`src/rtl/cpu_boot_loader_pkg.sv`:
```
// ============================================================================
// Module   : cpu_boot_loader_pkg
// Brief    : Shared state encoding and default sizes for the boot loader.
// Revision : 1.0 - initial release
// ============================================================================
`default_nettype none

package cpu_boot_loader_pkg;

    localparam int CYCLE_W_DEFAULT = 16;

    typedef enum logic [2:0] {
        ST_IDLE   = 3'd0,
        ST_LOAD   = 3'd1,
        ST_RUN    = 3'd2,
        ST_HALTED = 3'd3,
        ST_ERROR  = 3'd4
    } boot_state_e;

endpackage : cpu_boot_loader_pkg

`default_nettype wire

```
`src/rtl/cpu_boot_loader_cycle_counter.sv`:
```
// ============================================================================
// Module   : boot_cycle_counter
// Brief    : Saturating up-counter with synchronous clear and count enable.
// Revision : 1.0 - initial release
// ============================================================================
`default_nettype none

module boot_cycle_counter
    import cpu_boot_loader_pkg::*;
#(
    parameter int WIDTH = CYCLE_W_DEFAULT
) (
    input  logic             clk,
    input  logic             rst,
    input  logic             clr,
    input  logic             en,
    output logic [WIDTH-1:0] count
);

    logic [WIDTH-1:0] count_q;
    logic [WIDTH-1:0] count_d;

    always_comb begin
        count_d = count_q;
        if (clr) begin
            count_d = '0;
        end else if (en && (count_q != {WIDTH{1'b1}})) begin
            count_d = count_q + WIDTH'(1);
        end
    end

    always_ff @(posedge clk) begin
        if (rst) begin
            count_q <= '0;
        end else begin
            count_q <= count_d;
        end
    end

    assign count = count_q;

endmodule : boot_cycle_counter

`default_nettype wire

```
`src/rtl/cpu_boot_loader.sv`:
```
// ============================================================================
// Module   : cpu_boot_loader
// Brief    : Streams a program into CPU memory, releases the CPU, times the run.
// Revision : 1.0 - initial release
// ============================================================================
`default_nettype none

module cpu_boot_loader
    import cpu_boot_loader_pkg::*;
#(
    parameter int DEFAULT_WORD_W = 8,
    parameter int ADDR_WIDTH     = 5,
    parameter int CYCLE_W        = CYCLE_W_DEFAULT
) (
    input  logic                      clk,
    input  logic                      rst,
    input  logic                      start,
    input  logic                      s_valid,
    input  logic [DEFAULT_WORD_W-1:0] s_data,
    input  logic                      s_last,
    output logic                      s_ready,
    output logic                      mem_sel,
    output logic                      mem_wr,
    output logic [ADDR_WIDTH-1:0]     mem_addr,
    output logic [DEFAULT_WORD_W-1:0] mem_data,
    output logic                      cpu_rst_n,
    input  logic                      cpu_halt,
    output logic                      done,
    output logic                      error,
    output logic [CYCLE_W-1:0]        run_cycles
);

    localparam logic [ADDR_WIDTH-1:0] PTR_MAX = {ADDR_WIDTH{1'b1}};

    boot_state_e               state_q, state_d;
    logic [ADDR_WIDTH-1:0]     ptr_q, ptr_d;
    logic                      s_ready_q, s_ready_d;
    logic                      mem_sel_q, mem_sel_d;
    logic                      mem_wr_q, mem_wr_d;
    logic [ADDR_WIDTH-1:0]     mem_addr_q, mem_addr_d;
    logic [DEFAULT_WORD_W-1:0] mem_data_q, mem_data_d;
    logic                      cpu_rst_n_q, cpu_rst_n_d;
    logic                      done_q, done_d;
    logic                      error_q, error_d;

    logic                      handshake;
    logic                      accept_start;
    logic                      cpu_owns_now;
    logic                      cpu_owns_next;
    logic                      count_en;

    assign handshake    = s_valid && s_ready_q;
    assign accept_start = start && ((state_q == ST_IDLE) || (state_q == ST_HALTED) ||
                                    (state_q == ST_ERROR));

    always_comb begin
        state_d = state_q;
        unique case (state_q)
            ST_IDLE, ST_HALTED, ST_ERROR: begin
                if (start) state_d = ST_LOAD;
            end
            ST_LOAD: begin
                if (handshake) begin
                    if (s_last)                 state_d = ST_RUN;
                    else if (ptr_q == PTR_MAX)  state_d = ST_ERROR;
                end
            end
            ST_RUN: begin
                if (cpu_halt) state_d = ST_HALTED;
            end
            default: state_d = ST_IDLE;
        endcase
    end

    // CPU takes the memory port one cycle after entering RUN so the final
    // write lands while the loader still owns it; leaving RUN/HALTED drops it at once.
    assign cpu_owns_now  = (state_q == ST_RUN) || (state_q == ST_HALTED);
    assign cpu_owns_next = (state_d == ST_RUN) || (state_d == ST_HALTED);

    always_comb begin
        ptr_d       = ptr_q;
        mem_addr_d  = mem_addr_q;
        mem_data_d  = mem_data_q;
        mem_wr_d    = handshake;
        s_ready_d   = (state_d == ST_LOAD);
        mem_sel_d   = !(cpu_owns_now && cpu_owns_next);
        cpu_rst_n_d = cpu_owns_now && cpu_owns_next;
        done_d      = (state_q == ST_HALTED) && (state_d == ST_HALTED);
        error_d     = (state_q == ST_ERROR) && (state_d == ST_ERROR);
        if (accept_start) begin
            ptr_d = '0;
        end else if (handshake) begin
            mem_addr_d = ptr_q;
            mem_data_d = s_data;
            if (ptr_q != PTR_MAX) ptr_d = ptr_q + ADDR_WIDTH'(1);
        end
    end

    always_ff @(posedge clk) begin
        if (rst) begin
            state_q     <= ST_IDLE;
            ptr_q       <= '0;
            s_ready_q   <= 1'b0;
            mem_sel_q   <= 1'b1;
            mem_wr_q    <= 1'b0;
            mem_addr_q  <= '0;
            mem_data_q  <= '0;
            cpu_rst_n_q <= 1'b0;
            done_q      <= 1'b0;
            error_q     <= 1'b0;
        end else begin
            state_q     <= state_d;
            ptr_q       <= ptr_d;
            s_ready_q   <= s_ready_d;
            mem_sel_q   <= mem_sel_d;
            mem_wr_q    <= mem_wr_d;
            mem_addr_q  <= mem_addr_d;
            mem_data_q  <= mem_data_d;
            cpu_rst_n_q <= cpu_rst_n_d;
            done_q      <= done_d;
            error_q     <= error_d;
        end
    end

    // Only cycles in which the CPU is actually out of reset are counted.
    assign count_en = (state_q == ST_RUN) && cpu_rst_n_q && !cpu_halt;

    boot_cycle_counter #(
        .WIDTH (CYCLE_W)
    ) u_run_counter (
        .clk   (clk),
        .rst   (rst),
        .clr   (accept_start),
        .en    (count_en),
        .count (run_cycles)
    );

    assign s_ready   = s_ready_q;
    assign mem_sel   = mem_sel_q;
    assign mem_wr    = mem_wr_q;
    assign mem_addr  = mem_addr_q;
    assign mem_data  = mem_data_q;
    assign cpu_rst_n = cpu_rst_n_q;
    assign done      = done_q;
    assign error     = error_q;

endmodule : cpu_boot_loader

`default_nettype wire

```
`config.mk`:
```
export PLATFORM = asap7
export DESIGN_NAME = cpu_boot_loader
export DESIGN_NICKNAME = d
export VERILOG_FILES = /design/src/rtl/cpu_boot_loader_pkg.sv /design/src/rtl/cpu_boot_loader_cycle_counter.sv /design/src/rtl/cpu_boot_loader.sv
export SDC_FILE = /design/constraint.sdc
export NUM_CORES = 1
export LEC_CHECK = 0
export ABC_AREA = 1
export BUFFER_PORTS_ARGS = -buffer_cell BUFx2_ASAP7_75t_R
export CAP_MARGIN = 30
export CORE_ASPECT_RATIO = 1.1
export CORE_MARGIN = 0.5
export CORE_UTILIZATION = 52
export CORNER = TC
export CTS_BUF_LIST = BUFx4_ASAP7_75t_R BUFx8_ASAP7_75t_R
export DETAILED_ROUTE_END_ITERATION = 7
export GPL_ROUTABILITY_DRIVEN = 0
export PLACE_DENSITY = 0.8
export RECOVER_POWER = 50
export SLEW_MARGIN = 30
export SYNTH_ARGS = -nofsm -noshare
export SYNTH_HDL_FRONTEND = slang
export SYNTH_SLANG_ARGS = --single-unit
```
`constraint.sdc`:
```
# times in ps, capacitances in fF
create_clock -name clk -period 270 [get_ports clk]
set_input_delay 13.5 -clock clk [delete_from_list [all_inputs] [get_ports clk]]
set_output_delay 13.5 -clock clk [all_outputs]
set_load 0.5 [all_outputs]
```
# Word-level counts from Yosys, hierarchy flattened
# Index checks and enable logic that the tools add are counted.
# word_totals
register_bits	43
output_inout_bits	35
input_bits	14
wordCells	50
# op_classes
n_eq_ne	11
n_mux	6
n_reduce_logical	19
n_bitwise	1
add_sub_neg	2
# ops
operator	n
$add A16 B1 Y16 const B	1
$ne A16 B16 Y1 const B	1
$mux W3	5
$eq A3 B2 Y1 const B	4
$pmux W3 S3	1
$logic_and A1 B1 Y1	8
$eq A3 B1 Y1 const B	2
$eq A3 B3 Y1 const B	2
$add A5 B1 Y5 const B	1
$eq A5 B5 Y1 const B	1
$ne A5 B5 Y1 const B	1
$logic_or A1 B1 Y1	4
$reduce_and A2 Y1	2
$logic_not A3 Y1	1
$reduce_or A3 Y1	1
$logic_not A1 Y1	2
$reduce_or A2 Y1	1
$not A1 Y1	1

# Depth between registers and ports, before layout
# Gate-level depths: netlist of run 1.
# depth
depth_word	9
mapped_depth	9
ltp_nobuf	8

# Cells and area by module
# Synthesis of run 1 repeated with hierarchy kept, for this count alone.
# hier_totals
hier_cells	296
area_unflattened_um2	35.604
# by_module_without_submodules
module	instances	area_each_um2	cells_per_inst	seq_area_each_um2
cpu_boot_loader	1	19.770	159	7.873
boot_cycle_counter	1	15.834	137	4.666

# Worst setup path before layout of run 1
# Ideal clock, no wire load.
# synth_timing
kind	register to register
start	register u_run_counter.count_q[0], in the netlist u_run_counter.count[0]
end	register u_run_counter.count_q[8], in the netlist u_run_counter.count[8]
setup_ps	20.2
required_ps	249.8
path_stages_with_launch	10
path_slack_ps	-0.3
arrival_ps	250.1
period_less_slack_ps	270.3
n_path_buf	1
cell_sequence	DFFHQNx1 NOR2x2 NAND2x2 NOR2x2 NAND2x2 NOR2x2 AOI21x1 BUFx6f NOR2x1 NOR2x2
# synth_between
elab_chain_len	2
word_cells_on_any_way	3
classes_between	add/sub (1); eq/ne (1); reduce/logical (1)
# synth_lines
item	line_no	source
start, declared	cpu_boot_loader_cycle_counter.sv:20	logic [WIDTH-1:0] count_q;
start signal, assigned	cpu_boot_loader_cycle_counter.sv:36	count_q <= count_d;
parallel branches: the longest is 2 deep, another holds $add A16 B1 Y16	-	
# Several ways; the timed one is not identified.
# A chain may end at the register's enable or synchronous reset.

# Final worst setup path of run 1
# layout_timing
start	register state_q[2]
end	register mem_data_q[5], in the netlist mem_data[5]
# layout_between
elab_chain_len	6
word_cells_on_any_way	8
classes_between	eq/ne (2); bitwise (1); reduce/logical (5)
# layout_lines
item	line_no	source
start, declared	cpu_boot_loader.sv:35	boot_state_e state_q, state_d;
start signal, assigned	cpu_boot_loader.sv:112	state_q <= state_d;
$eq A3 B2 Y1 or $logic_not A3 Y1 (tied branches)	cpu_boot_loader.sv:53	assign accept_start = start && ((state_q == ST_IDLE) || (state_q == ST_HALTED) ||
$logic_or A1 B1 Y1	cpu_boot_loader.sv:53	
$logic_or A1 B1 Y1 (*)	cpu_boot_loader.sv:53	
$logic_and A1 B1 Y1 (*)	cpu_boot_loader.sv:53	
$not A1 Y1 (no line) (*)	-	
$reduce_and A2 Y1 (no line) (*)	-	
end signal, assigned	cpu_boot_loader.sv:118	mem_data_q <= mem_data_d;
end, declared	cpu_boot_loader.sv:41	logic [DEFAULT_WORD_W-1:0] mem_data_q, mem_data_d;
# Mark *: on every way between the ends. The rest lies on a longest branch, timed or not.

==> impl_metrics.py, run 1 <==
metrics = {
    "run_status": {
        "status": "finished clean",
    },
    "drt": {
        "remaining_drc_errors": 0,
        "drt_iter0_markers": 24,
        "num_vias": 2383,
        "first_pass_iters": 2,
        "postRouteAntennaNets": 0,
        "dr_wl_m3_um": 277,
        "dr_wl_m4_um": 41,
        "wl_um": 521,
        "wl_m2_um": 187,
        "post_drt_wl_per_cell_um": 1.24,
        "via_per_inst": 5.66,
    },
    "yosys": {
        "synth_top_area_share_pct": 37.2,
        "seq_area_frac_synth_pct": 37.2,
        "syn_nets": 289,
        "ys.flop_type": "DFFHQNx1",
        "yosys.area.top_type": "DFFHQNx1",
        "async_flop_share_pct": 0,
        "ys_ff_latch": 43,
        "synth_area_per_cell_um2": 0.122,
        "syn_inst": 275,
        "synth.cell_area_um2": 33.7,
        "synth_cell_types": 28,
        "yosysWarnings": 1,
        "ys_top_cells_by_area": "DFFHQNx1 37%, AOI21x1 9.7%, OAI21x1 9.0%",
    },
    "place": {
        "place_ws_ps": 1.22,
        "dp.cells": 392,
        "io_buffers": 48,
        "dp_hpwl_um": 400,
    },
    "sta": {
        "tns_ps": 0,
        "clock.fmax_ghz": 3.86,
        "finalHoldViolations": 0,
        "drv_slew": 0,
        "setup_violations": 0,
        "post-route-period-util_pct": 95.9,
        "hold_slack_ps": 4.79,
        "skew_ps": 4.61,
        "relSlewSlack_pct": 77.3,
        "setup_slack_ps": 11.1,
        "layout_min_cycle_time_ps": 259,
        "worst_slew_pin_slew_ps": 72.5,
        "rsz0062_at_grt": "false",
    },
    "global_routing": {
        "grtUsageTotal_pct": 8.66,
        "grt_first_pass_wirelength_um": 929,
        "grt_max_degree": 27,
        "gr-total-overflow": 0,
        "grt_pass1_vias": 2349,
    },
    "critical_path": {
        "cp_slowest_cell": "DFFHQNx1",
        "crit_family": "simple AND/OR/NAND/NOR gates",
        "slowest_delay_ps": 63,
        "required_ps": 313,
        "path_max_fanout": 26,
        "path_class": "reg -> reg",
        "crit_chain": "INVx2 -> NOR2x1 -> AO21x1 -> NAND2x1 -> AND2x4 -> OAI21x1 -> AOI21x1",
        "endpoint_kind": "flip-flop",
        "crit_arrival_ps": 302,
        "cp-start-kind": "flip-flop",
        "crit_buf_inv": 1,
    },
    "final_layout": {
        "regArea_um2": 12.5,
        "fill_cells": 344,
        "multi_input_area_um2": 17.4,
        "areaGrowthSynthToFinish_pct": 24.3,
        "layout-drive-gt1-share_pct": 34.5,
        "final_net_count": 373,
        "final_cells": 421,
        "diodes": 0,
        "finish.utilization_pct": 65.6,
    },
    "floorplan": {
        "die_area_um2": 81.8,
        "die_w_um": 8.67,
        "rows": 31,
        "initial_core_util_pct": 52.8,
        "dieHeight_um": 9.44,
        "ios": 49,
        "core_um2": 63.7,
    },
    "clock_tree": {
        "cts.sinks": 43,
        "root_buffer": "BUFx4",
        "cts_tree": "done",
        "clk_latency_ps": 57,
        "path_clk_slew_ps": 24,
        "numCtsBuffers": 5,
        "cts_setup_buffers": 0,
        "clockBufferDepth": 2,
        "h-tree-depth": 2,
    },
    "pwr": {
        "vdd_drop_max_mv": 2.86,
        "p_leak_uw": 0.0375,
        "powerDensity_mw_per_mm2": 8400,
    },
    "worst_hold_path": {
        "hold_class": "in -> reg",
    },
    "job": {
        "drv_cap": 0,
    },
}
-- through the flow --
step	area [µm²]	power [µW]
detailed placement	39.4	248
finish	41.8	352
global route	41.8	360
floorplan	33.7	238
global placement	39.4	248
CTS	41.8	352
-- Yosys cell counts (2+ instances only) --
master    number
NOR3x1         3
NOR2x1        24
DFFHQNx1      43
NAND2x2        4
AND2x2         6
OR3x1          3
INVx2          6
INVx1         58
BUFx6f         3
AOI21x1       28
OAI21x1       26
NAND3x1        2
BUFx2          3
AND4x1         2
NOR2x2         7
AO21x1         8
NAND2x1       24
OAI22x1        2
AND3x1        10
XOR2x2         5
-- timing repair --
action,CTS,global route
endpoints found under the hold margin,14,0
endpoints found under the setup margin,0,16
resized for setup,0,2
hold buffers,22,0
-- kinds of logic after synthesis --
logic type / synth area share, %
AND/OR/NAND/NOR: 25.9
buffers and inverters: 11.3
AO/OA/AOI/OAI: 23.1
flip-flops: 37.2
XOR/XNOR: 2.38
-- worst reg2reg max path: stages, from the launching register on --
cell and delay, ps:
DFFHQNx1 63, INVx2 16, NOR2x1 23, AO21x1 30
NAND2x1 22, AND2x4 51, OAI21x1 26, AOI21x1 16
-- power by group --
part / switching, µW / total [µW] / leakage, µW / internal (µW)
Clock: 59.4 / 106 / 0.000887 / 47.0
Sequential: 1.56 / 196 / 0.00946 / 194
Combinational: 28.3 / 49.1 / 0.0272 / 20.8
-- layer usage --
metal / global-route usage, % / part of all wire [%]
M7: 0 / 0
M6: 0 / 0
M5: 2.27 / 2.9
M4: 3.68 / 7.9
M3: 19.2 / 53
M2: 16.7 / 36
-- final timing paths --
path	start	slack, ps	end	cells past startpoint
min	cpu_halt	5	state_q[0]	5
max	state_q[2]	11	mem_data[5]	7
min reg2reg	ptr_q[4]	55	mem_addr[4]	1
max reg2reg	state_q[2]	11	mem_data[5]	7
-- state kept, by name (all words and copies together) (netlist names) --
name and count:
done 1, mem_sel 1, error 1, mem_wr 1, state_q 3, ptr_q 5, mem_data 8, mem_addr 5
u_run_counter.count 16, cpu_rst_n 1, s_ready 1
-- layout by cell type (no fill, tap or decap), types with 2 or more instances in the layout --
cell / Yosys / layout
OR3x1: 3 / 3
AO21x1: 8 / 8
AND4x1: 2 / 2
OAI22x1: 2 / 2
NOR2x1: 24 / 24
AOI21x1: 28 / 28
NAND2x1: 24 / 23
AND2x2: 6 / 6
NOR2x2: 7 / 7
NAND2x2: 4 / 5
INVx1: 58 / 59
INVx2: 6 / 6
NOR3x1: 3 / 3
XOR2x2: 5 / 5
BUFx2: 3 / 70
AND3x1: 10 / 10
BUFx4: 0 / 5
BUFx3: 1 / 15
DFFHQNx1: 43 / 43
NAND3x1: 2 / 2
OAI21x1: 26 / 26
-- final cells by class --
| cell class | instances | area share [%] |
|---|---|---|
| Clock buffer | 6 | 1.64 |
| Sequential cell | 43 | 30.0 |
| Inverter | 65 | 7.08 |
| Clock inverter | 1 | 0.139 |
| Tap cell | 62 | 4.32 |
| Timing Repair Buffer | 85 | 15.3 |
| Multi-Input combinational cell | 159 | 41.5 |
Power figures use the tool's default switching activity.
==> run 2: changes to the inputs <==
Settings changed: MAX_ROUTING_LAYER set to M5.
==> run 2 against run 1 <==
Global-route usage increased by 2.4 points. Critical path depth increased by 1. Sequential power about the same. Highest routed layer unchanged.
==> impl_metrics.py, run 2 (synthesized netlist as in run 1, its figures left out) <==
metrics = {
    "sta": {
        "finalHoldViolations": 0,
        "worst_slew_pin_slew_ps": 94.8,
        "drv_slew": 0,
        "setup_slack_ps": 12.9,
        "post-route-period-util_pct": 95.2,
        "clock.fmax_ghz": 3.89,
        "setup_violations": 0,
        "rsz0062_at_grt": "false",
        "tns_ps": 0,
        "relSlewSlack_pct": 70.4,
        "layout_min_cycle_time_ps": 257,
        "skew_ps": 4.44,
    },
    "global_routing": {
        "grt_max_degree": 27,
        "grt_pass1_vias": 2334,
        "grtUsageTotal_pct": 11.0,
        "grt_first_pass_wirelength_um": 909,
        "gr-total-overflow": 0,
    },
    "place": {
        "place_ws_ps": 1.91,
        "placed_cell_area_um2": 39.4,
        "io_buffers": 48,
        "dp.cells": 392,
        "dp_hpwl_um": 402,
    },
    "critical_path": {
        "required_ps": 321,
        "crit_buf_inv": 2,
        "endpoint_kind": "flip-flop",
        "crit_arrival_ps": 308,
        "path_class": "reg -> reg",
        "path_max_fanout": 5,
        "slowest_delay_ps": 65,
        "cp-start-kind": "flip-flop",
        "crit_chain": "NOR2x2 -> NAND2x2 -> NOR3x1 -> BUFx3 -> NAND3x1 -> INVx1 -> OAI21x1 -> NOR2x1",
        "rr_startpoint": "u_run_counter.count[1]",
        "cp_slowest_cell": "DFFHQNx1",
        "crit_family": "simple AND/OR/NAND/NOR gates",
        "crit_path_start": "u_run_counter.count[1]",
    },
    "clock_tree": {
        "cts.sinks": 43,
        "clk_latency_ps": 57,
        "h-tree-depth": 2,
        "cts_tree": "done",
        "path_clk_slew_ps": 26,
        "numCtsBuffers": 5,
        "root_buffer": "BUFx4",
        "cts_setup_buffers": 0,
        "clockBufferDepth": 2,
    },
    "final_layout": {
        "largest_reg_flops": 16,
        "layout_common_cells": "71 x BUFx2, 60 x INVx1, 43 x DFFHQNx1",
        "finish.utilization_pct": 65.6,
        "diodes": 0,
        "final_net_count": 373,
        "layout-drive-gt1-share_pct": 34.3,
        "mostFrequentLayoutCell": "BUFx2",
        "fill_cells": 349,
        "areaGrowthSynthToFinish_pct": 24.3,
        "final_cells": 421,
        "final_cell_area_um2": 41.8,
    },
    "drt": {
        "remaining_drc_errors": 0,
        "first_pass_iters": 3,
        "via_per_inst": 5.51,
        "drt_iter0_markers": 31,
        "wl_um": 518,
        "num_vias": 2319,
        "postRouteAntennaNets": 0,
        "post_drt_wl_per_cell_um": 1.23,
    },
    "pwr": {
        "p_leak_uw": 0.0375,
        "switching_share_pct": 25.1,
        "vdd_drop_max_mv": 2.71,
        "p_int_uw": 262,
        "p_sw_uw": 87.8,
        "clkPwrFrac_pct": 30.0,
        "p_comb_share_pct": 14.0,
        "powerDensity_mw_per_mm2": 8370,
        "seq_power_share_pct": 56.0,
    },
    "floorplan": {
        "die_w_um": 8.67,
        "rows": 31,
        "dieHeight_um": 9.44,
        "core_um2": 63.7,
        "die_area_um2": 81.8,
        "ios": 49,
        "initial_core_util_pct": 52.8,
    },
    "worst_hold_path": {
        "min_from": "cpu_halt",
        "hold_class": "in -> reg",
    },
    "run_status": {
        "status": "finished clean",
    },
    "job": {
        "drv_cap": 0,
    },
}
==> run 2: worst register-to-register path: stages, from the launching register on <==
cell and delay, ps:
DFFHQNx1 65, NOR2x2 21, NAND2x2 24, NOR3x1 28
BUFx3 30, NAND3x1 28, INVx1 26, OAI21x1 18
NOR2x1 11
==> run 2: routing by layer <==
metal / wire length [µm] / track usage [%] / vias up
M7: 0 / - / -
M6: 0 / - / 0
M5: 13 / 2.01 / 0
M4: 31 / 3.19 / 24
M3: 276 / 19.0 / 80
M2: 197 / 16.8 / 1201
M1: - / - / 1014
==> run 2: cell type report <==
class / count / area, µm² / share of cell area, %
multi-input combinational: 159 / 17.4 / 41.6
sequential: 43 / 12.5 / 30.0
timing repair buffer: 85 / 6.40 / 15.3
inverter: 65 / 2.95 / 7.04
tap: 62 / 1.81 / 4.32
clock buffer: 6 / 0.685 / 1.64
clock inverter: 1 / 0.0583 / 0.139
==> run 2: metrics by stage <==
step	total power [µW]	hold WS, ps
floorplan	238	16.8
global placement	248	35.8
detailed placement	248	36.4
CTS	351	3.98
global route	359	5.40
finish	350	4.91
==> run 2: timing repair <==
action	4_1_cts	5_1_grt
setup endpoints to repair	0	16
hold buffers	22	0
endpoints found under the hold margin	14	0
gates resized for setup	0	3
==> run 2: worst paths after layout <==
path                                  end  slack [ps]  cells past startpoint
hold / removal                 state_q[0]           5                      5
hold reg to reg               mem_addr[4]          55                      1
setup / recovery  u_run_counter.count[10]          13                      8
setup reg to reg  u_run_counter.count[10]          13                      8
==> run 2: power groups by stage <==
stage          Sequential [µW]  Clock, µW  Combinational, µW
6_report                   196        105               49.1
5_1_grt                    196        111               51.8
3_3_place_gp               204          0               43.5
3_5_place_dp               204          0               43.9
4_1_cts                    196        106               49.0
2_1_floorplan              204          0               33.7
==> run 3: changes to the inputs <==
Settings changed: CAP_MARGIN 30 to 0, REMOVE_ABC_BUFFERS set to 1.
==> run 3 against run 2 <==
Clock skew is essentially flat. Via count grew 2.8%. Cell area shrank 0.31%. Die area is the same. Global-route usage grew 0.22 points. Clock power is essentially flat. Critical path depth is the same. Power grew 0.35%. Largest power group unchanged. Highest routed layer unchanged.
==> impl_metrics.py, run 3 (synthesized netlist as in run 1, its figures left out) <==
metrics = {
    "run_status": {
        "status": "finished clean",
    },
    "pwr": {
        "p_comb_share_pct": 14.2,
        "vdd_drop_max_mv": 2.27,
        "p_int_uw": 254,
        "p_sw_uw": 97.3,
        "power_uw": 351,
        "p_leak_uw": 0.0371,
        "powerDensity_mw_per_mm2": 8430,
        "clkPwrFrac_pct": 30.1,
        "seq_power_share_pct": 55.8,
        "switching_share_pct": 27.7,
    },
    "sta": {
        "finalHoldViolations": 0,
        "layout_min_cycle_time_ps": 259,
        "setup_slack_ps": 10.5,
        "setup_violations": 0,
        "post-route-period-util_pct": 96.1,
        "relSlewSlack_pct": 71.1,
        "skew_ps": 4.46,
        "worst_slew_pin_slew_ps": 92.5,
        "rsz0062_at_grt": "true",
        "clock.fmax_ghz": 3.85,
        "drv_slew": 0,
    },
    "place": {
        "placed_cell_area_um2": 39.1,
        "dp_hpwl_um": 395,
        "place_ws_ps": 0.870,
        "dp.cells": 388,
        "io_buffers": 48,
    },
    "worst_hold_path": {
        "hold_class": "in -> reg",
        "min_from": "cpu_halt",
    },
    "final_layout": {
        "layout-drive-gt1-share_pct": 34.5,
        "diodes": 0,
        "largest_reg_flops": 16,
        "mostFrequentLayoutCell": "BUFx2",
        "final_cells": 419,
        "layout_common_cells": "72 x BUFx2, 59 x INVx1, 43 x DFFHQNx1",
        "areaGrowthSynthToFinish_pct": 23.9,
        "final_net_count": 370,
        "finish.utilization_pct": 65.4,
        "final_cell_area_um2": 41.7,
    },
    "global_routing": {
        "use_m2_pct": 18.2,
        "top_usage_layer": "M3",
        "gr-total-overflow": 0,
        "grtUsageTotal_pct": 11.2,
        "grt_max_degree": 27,
        "grt_pass1_vias": 2377,
        "grt_first_pass_wirelength_um": 935,
        "grt_use_m3_pct": 18.9,
        "m4_usage_pct": 2.79,
    },
    "floorplan": {
        "rows": 31,
        "ios": 49,
        "dieHeight_um": 9.44,
        "initial_core_util_pct": 52.8,
        "core_um2": 63.7,
        "die_area_um2": 81.8,
        "die_w_um": 8.67,
    },
    "clock_tree": {
        "cts.sinks": 43,
        "root_buffer": "BUFx4",
        "cts_tree": "done",
        "numCtsBuffers": 5,
        "clockBufferDepth": 2,
        "h-tree-depth": 2,
        "path_clk_slew_ps": 28,
        "clk_latency_ps": 58,
    },
    "drt": {
        "post_drt_wl_per_cell_um": 1.25,
        "remaining_drc_errors": 0,
        "postRouteAntennaNets": 0,
        "first_pass_iters": 2,
        "drt_iter0_markers": 37,
        "num_vias": 2385,
        "wl_um": 525,
        "via_per_inst": 5.69,
    },
    "critical_path": {
        "crit_buf_inv": 1,
        "crit_chain": "NOR2x2 -> NAND2x2 -> NOR3x1 -> NAND2x2 -> OAI21x1 -> BUFx3 -> OAI21x1 -> NOR2x2",
        "required_ps": 323,
        "endpoint_kind": "flip-flop",
        "path_class": "reg -> reg",
        "crit_arrival_ps": 313,
        "path_max_fanout": 11,
        "crit_path_start": "u_run_counter.count[1]",
        "cp-start-kind": "flip-flop",
        "rr_startpoint": "u_run_counter.count[1]",
        "slowest_delay_ps": 72,
        "crit_family": "simple AND/OR/NAND/NOR gates",
        "cp_slowest_cell": "DFFHQNx1",
        "r2r_setup_slack_ps": 11,
    },
    "job": {
        "drv_cap": 0,
    },
}
[run 3: changes by cell type in the layout (fill, tap and decap cells not counted)]
cell and delta:
NOR2x2 +1, BUFx2 +1, NOR2x1 -1, INVx3 +2, INVx5 +1, BUFx6f +1, BUFx8 -1, INVx1 -1
BUFx3 -5
[run 3: tightest hold or removal path: stages]
cell	delay (ps)
BUFx2	16
NOR2x1	12
OAI22x1	10
OAI21x1	15
INVx1	9
[run 3: what timing repair did]
item / CTS / global route
endpoints found under the setup margin: 0 / 27
resized for setup: 0 / 5
hold endpoints to repair: 14 / 0
hold buffers: 23 / 0
setup buffers: 0 / 0
[run 3: power by group through the flow]
| stage | logic [µW] | registers, µW | clock network (µW) |
|---|---|---|---|
| after floorplan | 32.0 | 204 | 0 |
| after global placement | 43.5 | 204 | 0 |
| after detailed placement | 44.0 | 204 | 0 |
| after CTS | 49.4 | 196 | 107 |
| after global routing | 52.5 | 196 | 111 |
| final | 49.8 | 196 | 106 |
[run 3: per-stage QoR]
stage	setup TNS (ps)	hold WS [ps]
floorplan	-166	16.8
global placement	0	35.8
detailed placement	0	36.3
CTS	0	2.24
global route	-0.429	3.50
finish	0	2.32
[run 3: layout make-up]
cell class | instances | area, µm²
clock inverters | 3 | 0.233
clock buffers | 5 | 0.510
multi-input cells | 159 | 17.5
flip-flops and latches | 43 | 12.5
repair buffers | 82 | 6.18
inverters | 65 | 2.97
fillers | 323 | 22.0
well taps | 62 | 1.81
[run 3: metal layers]
layer / share of wire (%) / vias up / wire length, µm
M6: 0 / 0 / 0
M2: 38 / 1249 / 201
M5: 2.5 / 0 / 13
M1: - / 1009 / -
M3: 53 / 102 / 276
M7: 0 / - / 0
M4: 6.5 / 25 / 34
[run 3: final timing paths]
check | endpoint | cells past startpoint
worst min register to register | mem_addr[4] | 1
worst min-delay path | state_q[0] | 5
worst max register to register | u_run_counter.count[12] | 8
worst max-delay path | u_run_counter.count[12] | 8
